<file path="src/rtl/servo_pkg.sv">
// rtl/servo_pkg.sv - shared types and constants for the servo PWM bank
// Contents:
//   fetch_state_t  fetch FSM state encoding
//   EN_BIT         command-word enable bit position
//   bits_for       counter width for a modulus (at least 1 bit)
//   prod_bits      width of pos*(MAX_US-MIN_US) before the >>POS_W scaling
package servo_pkg;

  typedef enum logic [1:0] {
    ST_IDLE = 2'd0,
    ST_REQ  = 2'd1,
    ST_DATA = 2'd2,
    ST_DONE = 2'd3
  } fetch_state_t;

  localparam int EN_BIT = 31;

  function automatic int bits_for(input int n);
    return (n <= 2) ? 1 : $clog2(n);
  endfunction

  function automatic int prod_bits(input int pos_w, input int span);
    return pos_w + $clog2(span + 1);
  endfunction

endpackage

</file>
<file path="src/rtl/servo_pwm_channel.sv">
// rtl/servo_pwm_channel.sv - one servo channel: active command register and pulse compare
// Ports:
//   clock, resetn  clock, asynchronous active-low reset
//   load           copy cmd_en/cmd_pos into the active registers (frame boundary)
//   out_en         output permitted this cycle (run held across two edges)
//   cmd_en         shadowed enable bit
//   cmd_pos        shadowed position
//   us_cnt         frame microsecond counter
//   pwm            registered pulse output
module servo_pwm_channel
  import servo_pkg::*;
#(
  parameter int MIN_US = 1000,
  parameter int MAX_US = 2000,
  parameter int POS_W  = 8,
  parameter int CNT_W  = 15
) (
  input  logic             clock,
  input  logic             resetn,
  input  logic             load,
  input  logic             out_en,
  input  logic             cmd_en,
  input  logic [POS_W-1:0] cmd_pos,
  input  logic [CNT_W-1:0] us_cnt,
  output logic             pwm
);

  localparam int SPAN   = MAX_US - MIN_US;
  localparam int PROD_W = prod_bits(POS_W, SPAN);
  localparam int WID_W  = $clog2(MAX_US + 1);

  logic [PROD_W-1:0] prod;
  logic [WID_W-1:0]  width_calc;
  logic [WID_W-1:0]  active_width;
  logic              active_en;

  // Truncating scale: the top position stays strictly below MAX_US.
  assign prod       = PROD_W'(cmd_pos) * PROD_W'(SPAN);
  assign width_calc = WID_W'(MIN_US) + WID_W'(prod >> POS_W);

  always_ff @(posedge clock or negedge resetn) begin
    if (!resetn) begin
      active_en    <= 1'b0;
      active_width <= '0;
      pwm          <= 1'b0;
    end else begin
      if (load) begin
        active_en    <= cmd_en;
        active_width <= width_calc;
      end
      // Compare uses the pre-load width, so the boundary cycle still ends the old frame.
      pwm <= out_en & active_en & (32'(us_cnt) < 32'(active_width));
    end
  end

endmodule

</file>
<file path="src/rtl/servo_pwm_bank.sv">
// rtl/servo_pwm_bank.sv - N-channel servo PWM generator with per-frame dmem command fetch
// Ports:
//   clock, resetn  clock, asynchronous active-low reset
//   run            global enable; low holds counters at 0 and forces outputs low
//   dmem_req       read request, held until granted
//   dmem_addr      read address (BASE_ADDR + channel), 0 when not requesting
//   dmem_gnt       grant; request accepted on an edge with req & gnt
//   dmem_rdata     read data, valid the cycle after acceptance
//   servo_pwm      registered per-channel pulse outputs
//   frame_start    1-cycle pulse after each frame boundary
//   overrun        1-cycle pulse when a boundary finds the fetch unfinished
//   busy           fetch sequence in progress
module servo_pwm_bank
  import servo_pkg::*;
#(
  parameter int                NUM_CH    = 8,
  parameter int                CLK_HZ    = 50_000_000,
  parameter int                PERIOD_US = 20000,
  parameter int                MIN_US    = 1000,
  parameter int                MAX_US    = 2000,
  parameter int                POS_W     = 8,
  parameter int                ADDR_W    = 12,
  parameter logic [ADDR_W-1:0] BASE_ADDR = '0
) (
  input  logic              clock,
  input  logic              resetn,
  input  logic              run,
  output logic              dmem_req,
  output logic [ADDR_W-1:0] dmem_addr,
  input  logic              dmem_gnt,
  input  logic [31:0]       dmem_rdata,
  output logic [NUM_CH-1:0] servo_pwm,
  output logic              frame_start,
  output logic              overrun,
  output logic              busy
);

  localparam int TICKS = CLK_HZ / 1_000_000;
  localparam int PS_W  = bits_for(TICKS);
  localparam int CNT_W = bits_for(PERIOD_US);
  localparam int CH_W  = bits_for(NUM_CH);

  logic [PS_W-1:0]  prescaler;
  logic [CNT_W-1:0] us_cnt;
  logic             run_d;
  logic             boundary;
  logic             load;
  logic             fetch_start;
  logic             out_en;

  fetch_state_t     state, state_n;
  logic [CH_W-1:0]  ch, ch_n;
  logic             capture;
  logic             set_valid;
  logic             shadow_valid;

  logic [NUM_CH-1:0]            shadow_en;
  logic [NUM_CH-1:0][POS_W-1:0] shadow_pos;

  // Command bits between the position field and the enable bit carry nothing.
  logic unused_rdata;
  assign unused_rdata = ^dmem_rdata[EN_BIT-1:POS_W];

  // A rising run acts as a boundary so a resumed bank starts on a clean frame.
  assign boundary = run & (~run_d |
                    ((prescaler == PS_W'(TICKS - 1)) && (us_cnt == CNT_W'(PERIOD_US - 1))));
  assign load        = boundary & shadow_valid;
  // With no shadow set ready and nothing in flight (after reset or an aborted
  // fetch) the boundary kicks off a fetch; the set it gathers loads next frame.
  assign fetch_start = boundary & (shadow_valid | (state == ST_IDLE));
  // Gate the run-rising edge too, so a resumed frame's pulse is exactly width*TICKS.
  assign out_en      = run & run_d;

  always_ff @(posedge clock or negedge resetn) begin
    if (!resetn) begin
      prescaler   <= '0;
      us_cnt      <= '0;
      run_d       <= 1'b0;
      frame_start <= 1'b0;
      overrun     <= 1'b0;
    end else begin
      run_d       <= run;
      frame_start <= boundary;
      overrun     <= boundary & ~shadow_valid & (state != ST_IDLE);
      if (!run || boundary) begin
        prescaler <= '0;
        us_cnt    <= '0;
      end else if (prescaler == PS_W'(TICKS - 1)) begin
        prescaler <= '0;
        us_cnt    <= us_cnt + CNT_W'(1);
      end else begin
        prescaler <= prescaler + PS_W'(1);
      end
    end
  end

  always_ff @(posedge clock or negedge resetn) begin
    if (!resetn) begin
      state <= ST_IDLE;
      ch    <= '0;
    end else begin
      state <= state_n;
      ch    <= ch_n;
    end
  end

  always_comb begin
    state_n   = state;
    ch_n      = ch;
    capture   = 1'b0;
    set_valid = 1'b0;
    case (state)
      ST_IDLE: begin
        if (fetch_start) begin
          state_n = ST_REQ;
          ch_n    = '0;
        end
      end
      ST_REQ: begin
        // The handshake always completes; a stopped bank just drops the sequence after it.
        if (dmem_gnt) state_n = run ? ST_DATA : ST_IDLE;
      end
      ST_DATA: begin
        capture = 1'b1;
        if (!run) begin
          state_n = ST_IDLE;
        end else if (ch == CH_W'(NUM_CH - 1)) begin
          state_n = ST_DONE;
        end else begin
          ch_n    = ch + CH_W'(1);
          state_n = ST_REQ;
        end
      end
      ST_DONE: begin
        set_valid = 1'b1;
        state_n   = ST_IDLE;
      end
      default: state_n = ST_IDLE;
    endcase
  end

  always_ff @(posedge clock or negedge resetn) begin
    if (!resetn) begin
      shadow_en    <= '0;
      shadow_pos   <= '0;
      shadow_valid <= 1'b0;
    end else begin
      if (capture) begin
        shadow_en[ch]  <= dmem_rdata[EN_BIT];
        shadow_pos[ch] <= dmem_rdata[POS_W-1:0];
      end
      if (load) begin
        shadow_valid <= 1'b0;
      end else if (set_valid) begin
        shadow_valid <= 1'b1;
      end
    end
  end

  assign dmem_req  = (state == ST_REQ);
  assign dmem_addr = (state == ST_REQ) ? BASE_ADDR + ADDR_W'(ch) : '0;
  assign busy      = (state != ST_IDLE);

  for (genvar i = 0; i < NUM_CH; i++) begin : g_ch
    servo_pwm_channel #(
      .MIN_US (MIN_US),
      .MAX_US (MAX_US),
      .POS_W  (POS_W),
      .CNT_W  (CNT_W)
    ) u_ch (
      .clock   (clock),
      .resetn  (resetn),
      .load    (load),
      .out_en  (out_en),
      .cmd_en  (shadow_en[i]),
      .cmd_pos (shadow_pos[i]),
      .us_cnt  (us_cnt),
      .pwm     (servo_pwm[i])
    );
  end

endmodule

</file>
<file path="config.mk">
export PLATFORM = asap7
export DESIGN_NAME = servo_pwm_bank
export DESIGN_NICKNAME = d
export VERILOG_FILES = /design/src/rtl/servo_pkg.sv /design/src/rtl/servo_pwm_channel.sv /design/src/rtl/servo_pwm_bank.sv
export SDC_FILE = /design/constraint.sdc
export NUM_CORES = 1
export LEC_CHECK = 0
export ABC_AREA = 1
export BUFFER_PORTS_ARGS = -buffer_cell BUFx2_ASAP7_75t_R
export CORE_ASPECT_RATIO = 0.8
export CORE_UTILIZATION = 30
export CORNER = BC
export DETAILED_ROUTE_END_ITERATION = 10
export GPL_TIMING_DRIVEN = 0
export PLACE_DENSITY = 0.49
export SLEW_MARGIN = 20
export SYNTH_ARGS = -nofsm -noshare
export SYNTH_HDL_FRONTEND = slang
export SYNTH_HIERARCHICAL = 1
export SYNTH_MINIMUM_KEEP_SIZE = 0
export SYNTH_SLANG_ARGS = --single-unit
</file>
<file path="constraint.sdc">
# times in ps, capacitances in fF
create_clock -name clock -period 625 [get_ports clock]
set_input_delay 0 -clock clock [delete_from_list [all_inputs] [get_ports clock]]
set_output_delay 0 -clock clock [all_outputs]
set_load 2 [all_outputs]
</file>
==> results.cfg, run 1 <==
[synthesis]
synth_top_cell_by_area = DFFASRHQNx1
yosysSeqAreaShare_pct = 25.71
synthCells = 2431
ys_seq_elements = 206
synth_top_area_share_pct = 25.71
ys_async_sr_fraction_pct = 100.0
synth.distinct_cells = 47
synth-adder-area-share_pct = 10.37
synthSimpleGateAreaFrac_pct = 25.11
ys_warn_count = 40
synth_comb_area_leader = simple AND/OR/NAND/NOR gates
synth_compound_area_share_pct = 21.80
synth_ff_type = DFFASRHQNx1
syn_area_um2 = 303.8
synth_xor_area_share_pct = 7.727
syn_avg_cell_area_um2 = 0.1250
synthTopCellsByArea = DFFASRHQNx1 26%, FAx1 9.7%, NOR2x1 7.5%

[global_routing]
grt_pass1_vias = 19290
grt_start_max_net_pins = 70
grt_first_pass_wirelength_um = 10180
grt_remaining_overflow = 0
grt_use_total_pct = 6.857

[final_layout]
nets = 2934
multi_input_area_um2 = 197.5
antenna_cells = 0
area_growth_pct = 9.963
fillers = 4785
drive_gt1_share_pct = 25.57
ff_latch_area_um2 = 78.09
fin_area_um2 = 334.1

[detailed_routing]
dr_wl_m3_um = 3096
antenna_left = 0
first_pass_iters = 4
drt_iter0_drc = 447
wirelength_um = 6424
drc = 0
wl_per_cell_um = 2.124
avgViaCountPerCell = 6.801
vias = 20570
dr_wl_m4_um = 333
wl_m2_um = 2914

[worst_setup_path]
criticalPathCategory = register to register
end_kind = register
cp.required_ps = 678
r2r_end = g_ch[6].u_ch/active_width[8]
cp-start-kind = register
cp_cell_sequence = INVx1 > BUFx2 > INVx1 > FAx1 > FAx1 > FAx1 > INVx1 > FAx1 > INVx1 > FAx1 > FAx1 > INVx1 > NAND3x1 > OAI21x1 > AOI21x1 > OAI21x1 > XNOR2x2 > AO21x2
cp_max_fo = 6
max_stage_delay_ps = 68
rrSetupSlack_ps = 34
r2r-start = shadow_pos[51]
crit_arrival_ps = 644
rr_worst_depth = 18
cp_slowest_cell = FAx1
cp_common_cell = FAx1

[timing]
max_freq_mhz = 1692
relSlewSlack_pct = 42.11
skew_ps = 6.242
fin_crit_sh_pct = 94.54
drv_slew = 0
setup_viol = 0
fin_crit_ps = 590.9
tightestPinTransition_ps = 185.2
hold_violations = 0
fin_setup_tns_ps = 0
rsz0062_at_grt = false

[power_and_ir_drop]
powerDensity_mw_per_mm2 = 17100
p_comb_share_pct = 80.2
p_int_mw = 2.768
leakagePower_nw = 201.9
clkPwrFrac_pct = 7.3
p_sw_share_pct = 51.55
pwr-share-seq_pct = 12.5
ir_drop_mv = 11.34
switching_power_mw = 2.945

[placement]
dpl.hpwl_um = 4947
port_buffers = 27
placed_cell_area_um2 = 323.4
place_congestion = 0.5555

[outcome]
status = finished, final reports clean

[floorplan]
rows = 105
die-area_mm2 = 0.001145
initial_core_util_pct = 30.16
io_pins = 60
die_x_um = 37.58
core_mm2 = 0.001007
die_h_um = 30.46

[clock_tree]
clk_latency_ps = 66
cts_buffers = 15
cts_tree = done
clk_pin_slew_ps = 12
clk_path_buf_depth = 3
cts.sinks = 206
h-tree-depth = 1
root_buffer = BUFx8

[run]
cap_violations = 0

[min_path]
min_path_type = input port to asynchronous set/reset pin
## logic make-up after synthesis
| kind of cell | Yosys count |
|---|---|
| buf+inv | 536 |
| simple gates | 772 |
| flops | 206 |
| compound gates | 602 |
| fa+ha+maj | 160 |
| xor+xnor | 145 |
| other cells | 10 |
## repair_timing
| item | 4_1_cts | 5_1_grt |
|---|---|---|
| gates resized for setup | 0 | 0 |
| setup buffers | 0 | 11 |
| hold buffers | 60 | 0 |
| setup endpoints to repair | 0 | 11 |
| endpoints found under the hold margin | 250 | 0 |
## per-stage QoR
| stage | instances | util (%) | setup WS [ps] | hold WS [ps] | power, mW |
|---|---|---|---|---|---|
| after floorplan | 2636 | - | 67.53 | -16.90 | 4.884 |
| after global placement | 2926 | 32.00 | 22.13 | 10.77 | 5.194 |
| after detailed placement | 2929 | 32.11 | 25.45 | -0.1552 | 5.219 |
| after CTS | 3013 | 33.07 | 16.87 | 1.361 | 5.661 |
| after global routing | 3024 | 33.16 | 3.457 | 1.911 | 5.988 |
| final | 3024 | 33.16 | 34.15 | 3.734 | 5.713 |
## sequential cells by signal, summed over array words and instances (netlist names)
signal,flops
g_ch.u_ch/active_en,8
ch,3
overrun,1
us_cnt,15
state,2
g_ch.u_ch/pwm,8
shadow_en,8
run_d,1
shadow_pos,64
prescaler,6
shadow_valid,1
g_ch.u_ch/active_width,88
frame_start,1
## cell usage after synthesis (9+ instances only)
master,count
INVx2,38
OA21x2,10
TIEHIx1,9
OAI21x1,135
OR2x2,16
MAJx2,16
AND2x2,130
DFFASRHQNx1,206
NOR2x2,36
XNOR2x2,17
AO22x1,32
NAND3x1,24
NAND2x2,39
FAx1,144
AND2x4,15
INVx1,408
INVx3,17
XOR2x2,113
AOI21x1,141
NOR2x1,260
OA22x2,32
NAND2x1,145
AND3x1,53
BUFx2,42
BUFx3,10
AOI22x1,24
AO21x1,210
BUFx4f,14
OR4x1,16
## cell type report
class	count	share of cell area [%]
plain buffers	71	1.885
clock buffers	20	1.466
clock inverters	4	0.1178
inverters	465	6.438
multi-input cells	1679	59.11
flip-flops and latches	206	23.38
well taps	263	2.296
tie cells	215	2.815
repair buffers	101	2.497
## cells in the final DEF (no fill, tap or decap), types with 14 or more instances in the layout
cell         Yosys  layout
AND2x2         130     130
AND2x4          15      15
AND3x1          53      53
AO21x1         210     210
AO22x1          32      32
AOI21x1        141     141
AOI22x1         24      24
BUFx16f          0      15
BUFx2           42     132
BUFx3           10      21
BUFx4f          14      14
DFFASRHQNx1    206     206
FAx1           144     144
INVx1          408     408
INVx2           38      38
INVx3           17      19
MAJx2           16      16
NAND2x1        145     145
NAND2x2         39      39
NAND3x1         24      24
NOR2x1         260     260
NOR2x2          36      36
OA22x2          32      32
OAI21x1        135     135
OR2x2           16      16
OR4x1           16      16
TIEHIx1          9     206
XNOR2x2         17      17
XOR2x2         113     113
## routing by layer
metal	global-route usage, %	part of all wire [%]
M2	18.35	45
M3	13.59	48
M4	0.6875	5.2
M5	0.7096	1.2
M6	0	0
M7	0	0
## critical path: cells and delay by family, from the launching register on
family / cells / cell delay [ps]
adders and majority gates: 6 / 306
buffers and inverters: 6 / 109
AOI/OAI and AO/OA: 4 / 72
DFF: 1 / 40
xor gates and xnor gates: 1 / 25
and+or+nand+nor: 1 / 21
## power groups by stage
stage	Sequential, mW	Clock (mW)	Combinational [mW]
detailed placement	0.724	0	4.50
floorplan	0.705	0	4.18
global placement	0.727	0	4.47
finish	0.714	0.417	4.58
global route	0.724	0.441	4.82
CTS	0.715	0.426	4.52
## how the worst max path moves through the flow
| stage | startpoint | to | depth (start not counted) |
|---|---|---|---|
| finish | shadow_pos[51] | g_ch[6].u_ch/active_width[8] | 18 |
| global route | shadow_pos[51] | g_ch[6].u_ch/active_width[8] | 18 |
| CTS | shadow_pos[11] | g_ch[1].u_ch/active_width[8] | 18 |
| detailed placement | shadow_pos[59] | g_ch[7].u_ch/active_width[8] | 18 |
| global placement | shadow_pos[3] | g_ch[0].u_ch/active_width[8] | 18 |
| floorplan | shadow_pos[3] | g_ch[0].u_ch/active_width[8] | 18 |
(Power assumes the default switching activity.)
==> inputs of run 2 (changes only) <==
Settings changed: HOLD_SLACK_MARGIN set to 8.0.
==> results.cfg, run 2 (same netlist as run 1, synthesis figures left out) <==
[clock_tree]
cts_tree = done
cts_resized = 0
cts.sinks = 206
clk_latency_ps = 66
cts_buffers = 15
root_buffer = BUFx8
h-tree-depth = 1
clk_pin_slew_ps = 14
clk_path_buf_depth = 3

[global_routing]
grt_pass1_vias = 19320
grt_use_total_pct = 6.865
grt_remaining_overflow = 0
grt_first_pass_wirelength_um = 10200
grt_start_max_net_pins = 70

[final_layout]
nets = 2940
fillers = 4789
fin_area_um2 = 334.5
largest_reg_flops = 88
post-route-util_pct = 33.21
regMostFlops = g_ch.u_ch/active_width
area_growth_pct = 10.11
post_layout_nonfiller_instances = 3030
reg_top3 = g_ch.u_ch/active_width x88, shadow_pos x64, us_cnt x15
drive_gt1_share_pct = 25.73
layout_common_cells = 408 x INVx1, 260 x NOR2x1, 210 x AO21x1
layout_commonest_cell = INVx1
antenna_cells = 0

[detailed_routing]
vias = 20450
drc = 0
wirelength_um = 6429
first_pass_iters = 4
wl_per_cell_um = 2.122
drt_iter0_drc = 498
antenna_left = 0
avgViaCountPerCell = 6.750

[timing]
rsz0062_at_grt = false
skew_ps = 6.325
relSlewSlack_pct = 42.63
fin_setup_tns_ps = 0
setup_viol = 0
hold_ws_ps = 12.77
fin_crit_ps = 591.4
tightestPinTransition_ps = 183.6
hold_violations = 0
max_freq_mhz = 1691
drv_slew = 0
worst_slack_ps = 33.65
fin_crit_sh_pct = 94.62

[floorplan]
rows = 105
initial_core_util_pct = 30.16
core_mm2 = 0.001007
die_h_um = 30.46
io_pins = 60
die_x_um = 37.58
die-area_mm2 = 0.001145

[worst_setup_path]
end_kind = register
criticalPathCategory = register to register
rrSetupSlack_ps = 34
cp-start-kind = register
cp_max_fo = 6
crit_arrival_ps = 644
cp.required_ps = 678

[min_path]
min_path_type = input port to register

[run]
cap_violations = 0

[placement]
place_congestion = 0.5555
place_ws_ps = 25.45
placed_cell_area_um2 = 323.4
port_buffers = 27
placedCellCount = 2929
dpl.hpwl_um = 4947

[power_and_ir_drop]
ir_drop_mv = 11.34
power.total_mw = 5.714
powerDensity_mw_per_mm2 = 17080
leakagePower_nw = 202.1

[outcome]
status = finished, final reports clean
[run 2: changes by cell type in the layout (fill, tap and decap cells not counted)]
cell   delta
BUFx2     +6
[run 2: metal layers]
metal,wire (um),GRT usage (%)
M7,0,0
M2,2933,18.37
M3,3090,13.61
M4,322,0.6875
M6,0,0
M5,82,0.7096
[run 2: final cells by class]
type / instances / area [um^2] / area share [%]
multi-input combinational: 1679 / 197.5 / 59.03
sequential: 206 / 78.09 / 23.35
inverter: 465 / 21.51 / 6.429
tie: 215 / 9.404 / 2.811
timing repair buffer: 107 / 8.777 / 2.624
tap: 263 / 7.669 / 2.293
buffer: 71 / 6.299 / 1.883
clock buffer: 20 / 4.899 / 1.465
clock inverter: 4 / 0.3937 / 0.1177
[run 2: worst paths after layout]
check                                               endpoint  cells after the start                    startpoint
worst max-delay path            g_ch[6].u_ch/active_width[8]                     18                shadow_pos[51]
worst min-delay path                           shadow_pos[7]                      6                 dmem_rdata[7]
worst max register to register  g_ch[6].u_ch/active_width[8]                     18                shadow_pos[51]
worst min register to register  g_ch[5].u_ch/active_width[0]                      1  g_ch[5].u_ch/active_width[0]
max in group asynchronous                     shadow_pos[44]                      9                        resetn
min in group asynchronous       g_ch[4].u_ch/active_width[7]                      7                        resetn
[run 2: worst max-delay path, stage by stage (launching register included)]
cell and delay (ps):
DFFASRHQNx1 40, INVx1 16, BUFx2 27, INVx1 22
FAx1 52, FAx1 52, FAx1 47, INVx1 16
FAx1 49, INVx1 14, FAx1 37, FAx1 68
INVx1 15, NAND3x1 21, OAI21x1 16, AOI21x1 19
OAI21x1 22, XNOR2x2 25, AO21x2 14
[run 2: timing repair]
action / in CTS / in global routing
hold endpoints to repair: 253 / 0
setup buffers: 0 / 11
hold buffers: 66 / 0
setup endpoints to repair: 0 / 11
[run 2: power by group]
group	internal, mW	switching, mW
clock	0.220	0.196
sequential	0.598	0.115
combinational	1.95	2.63
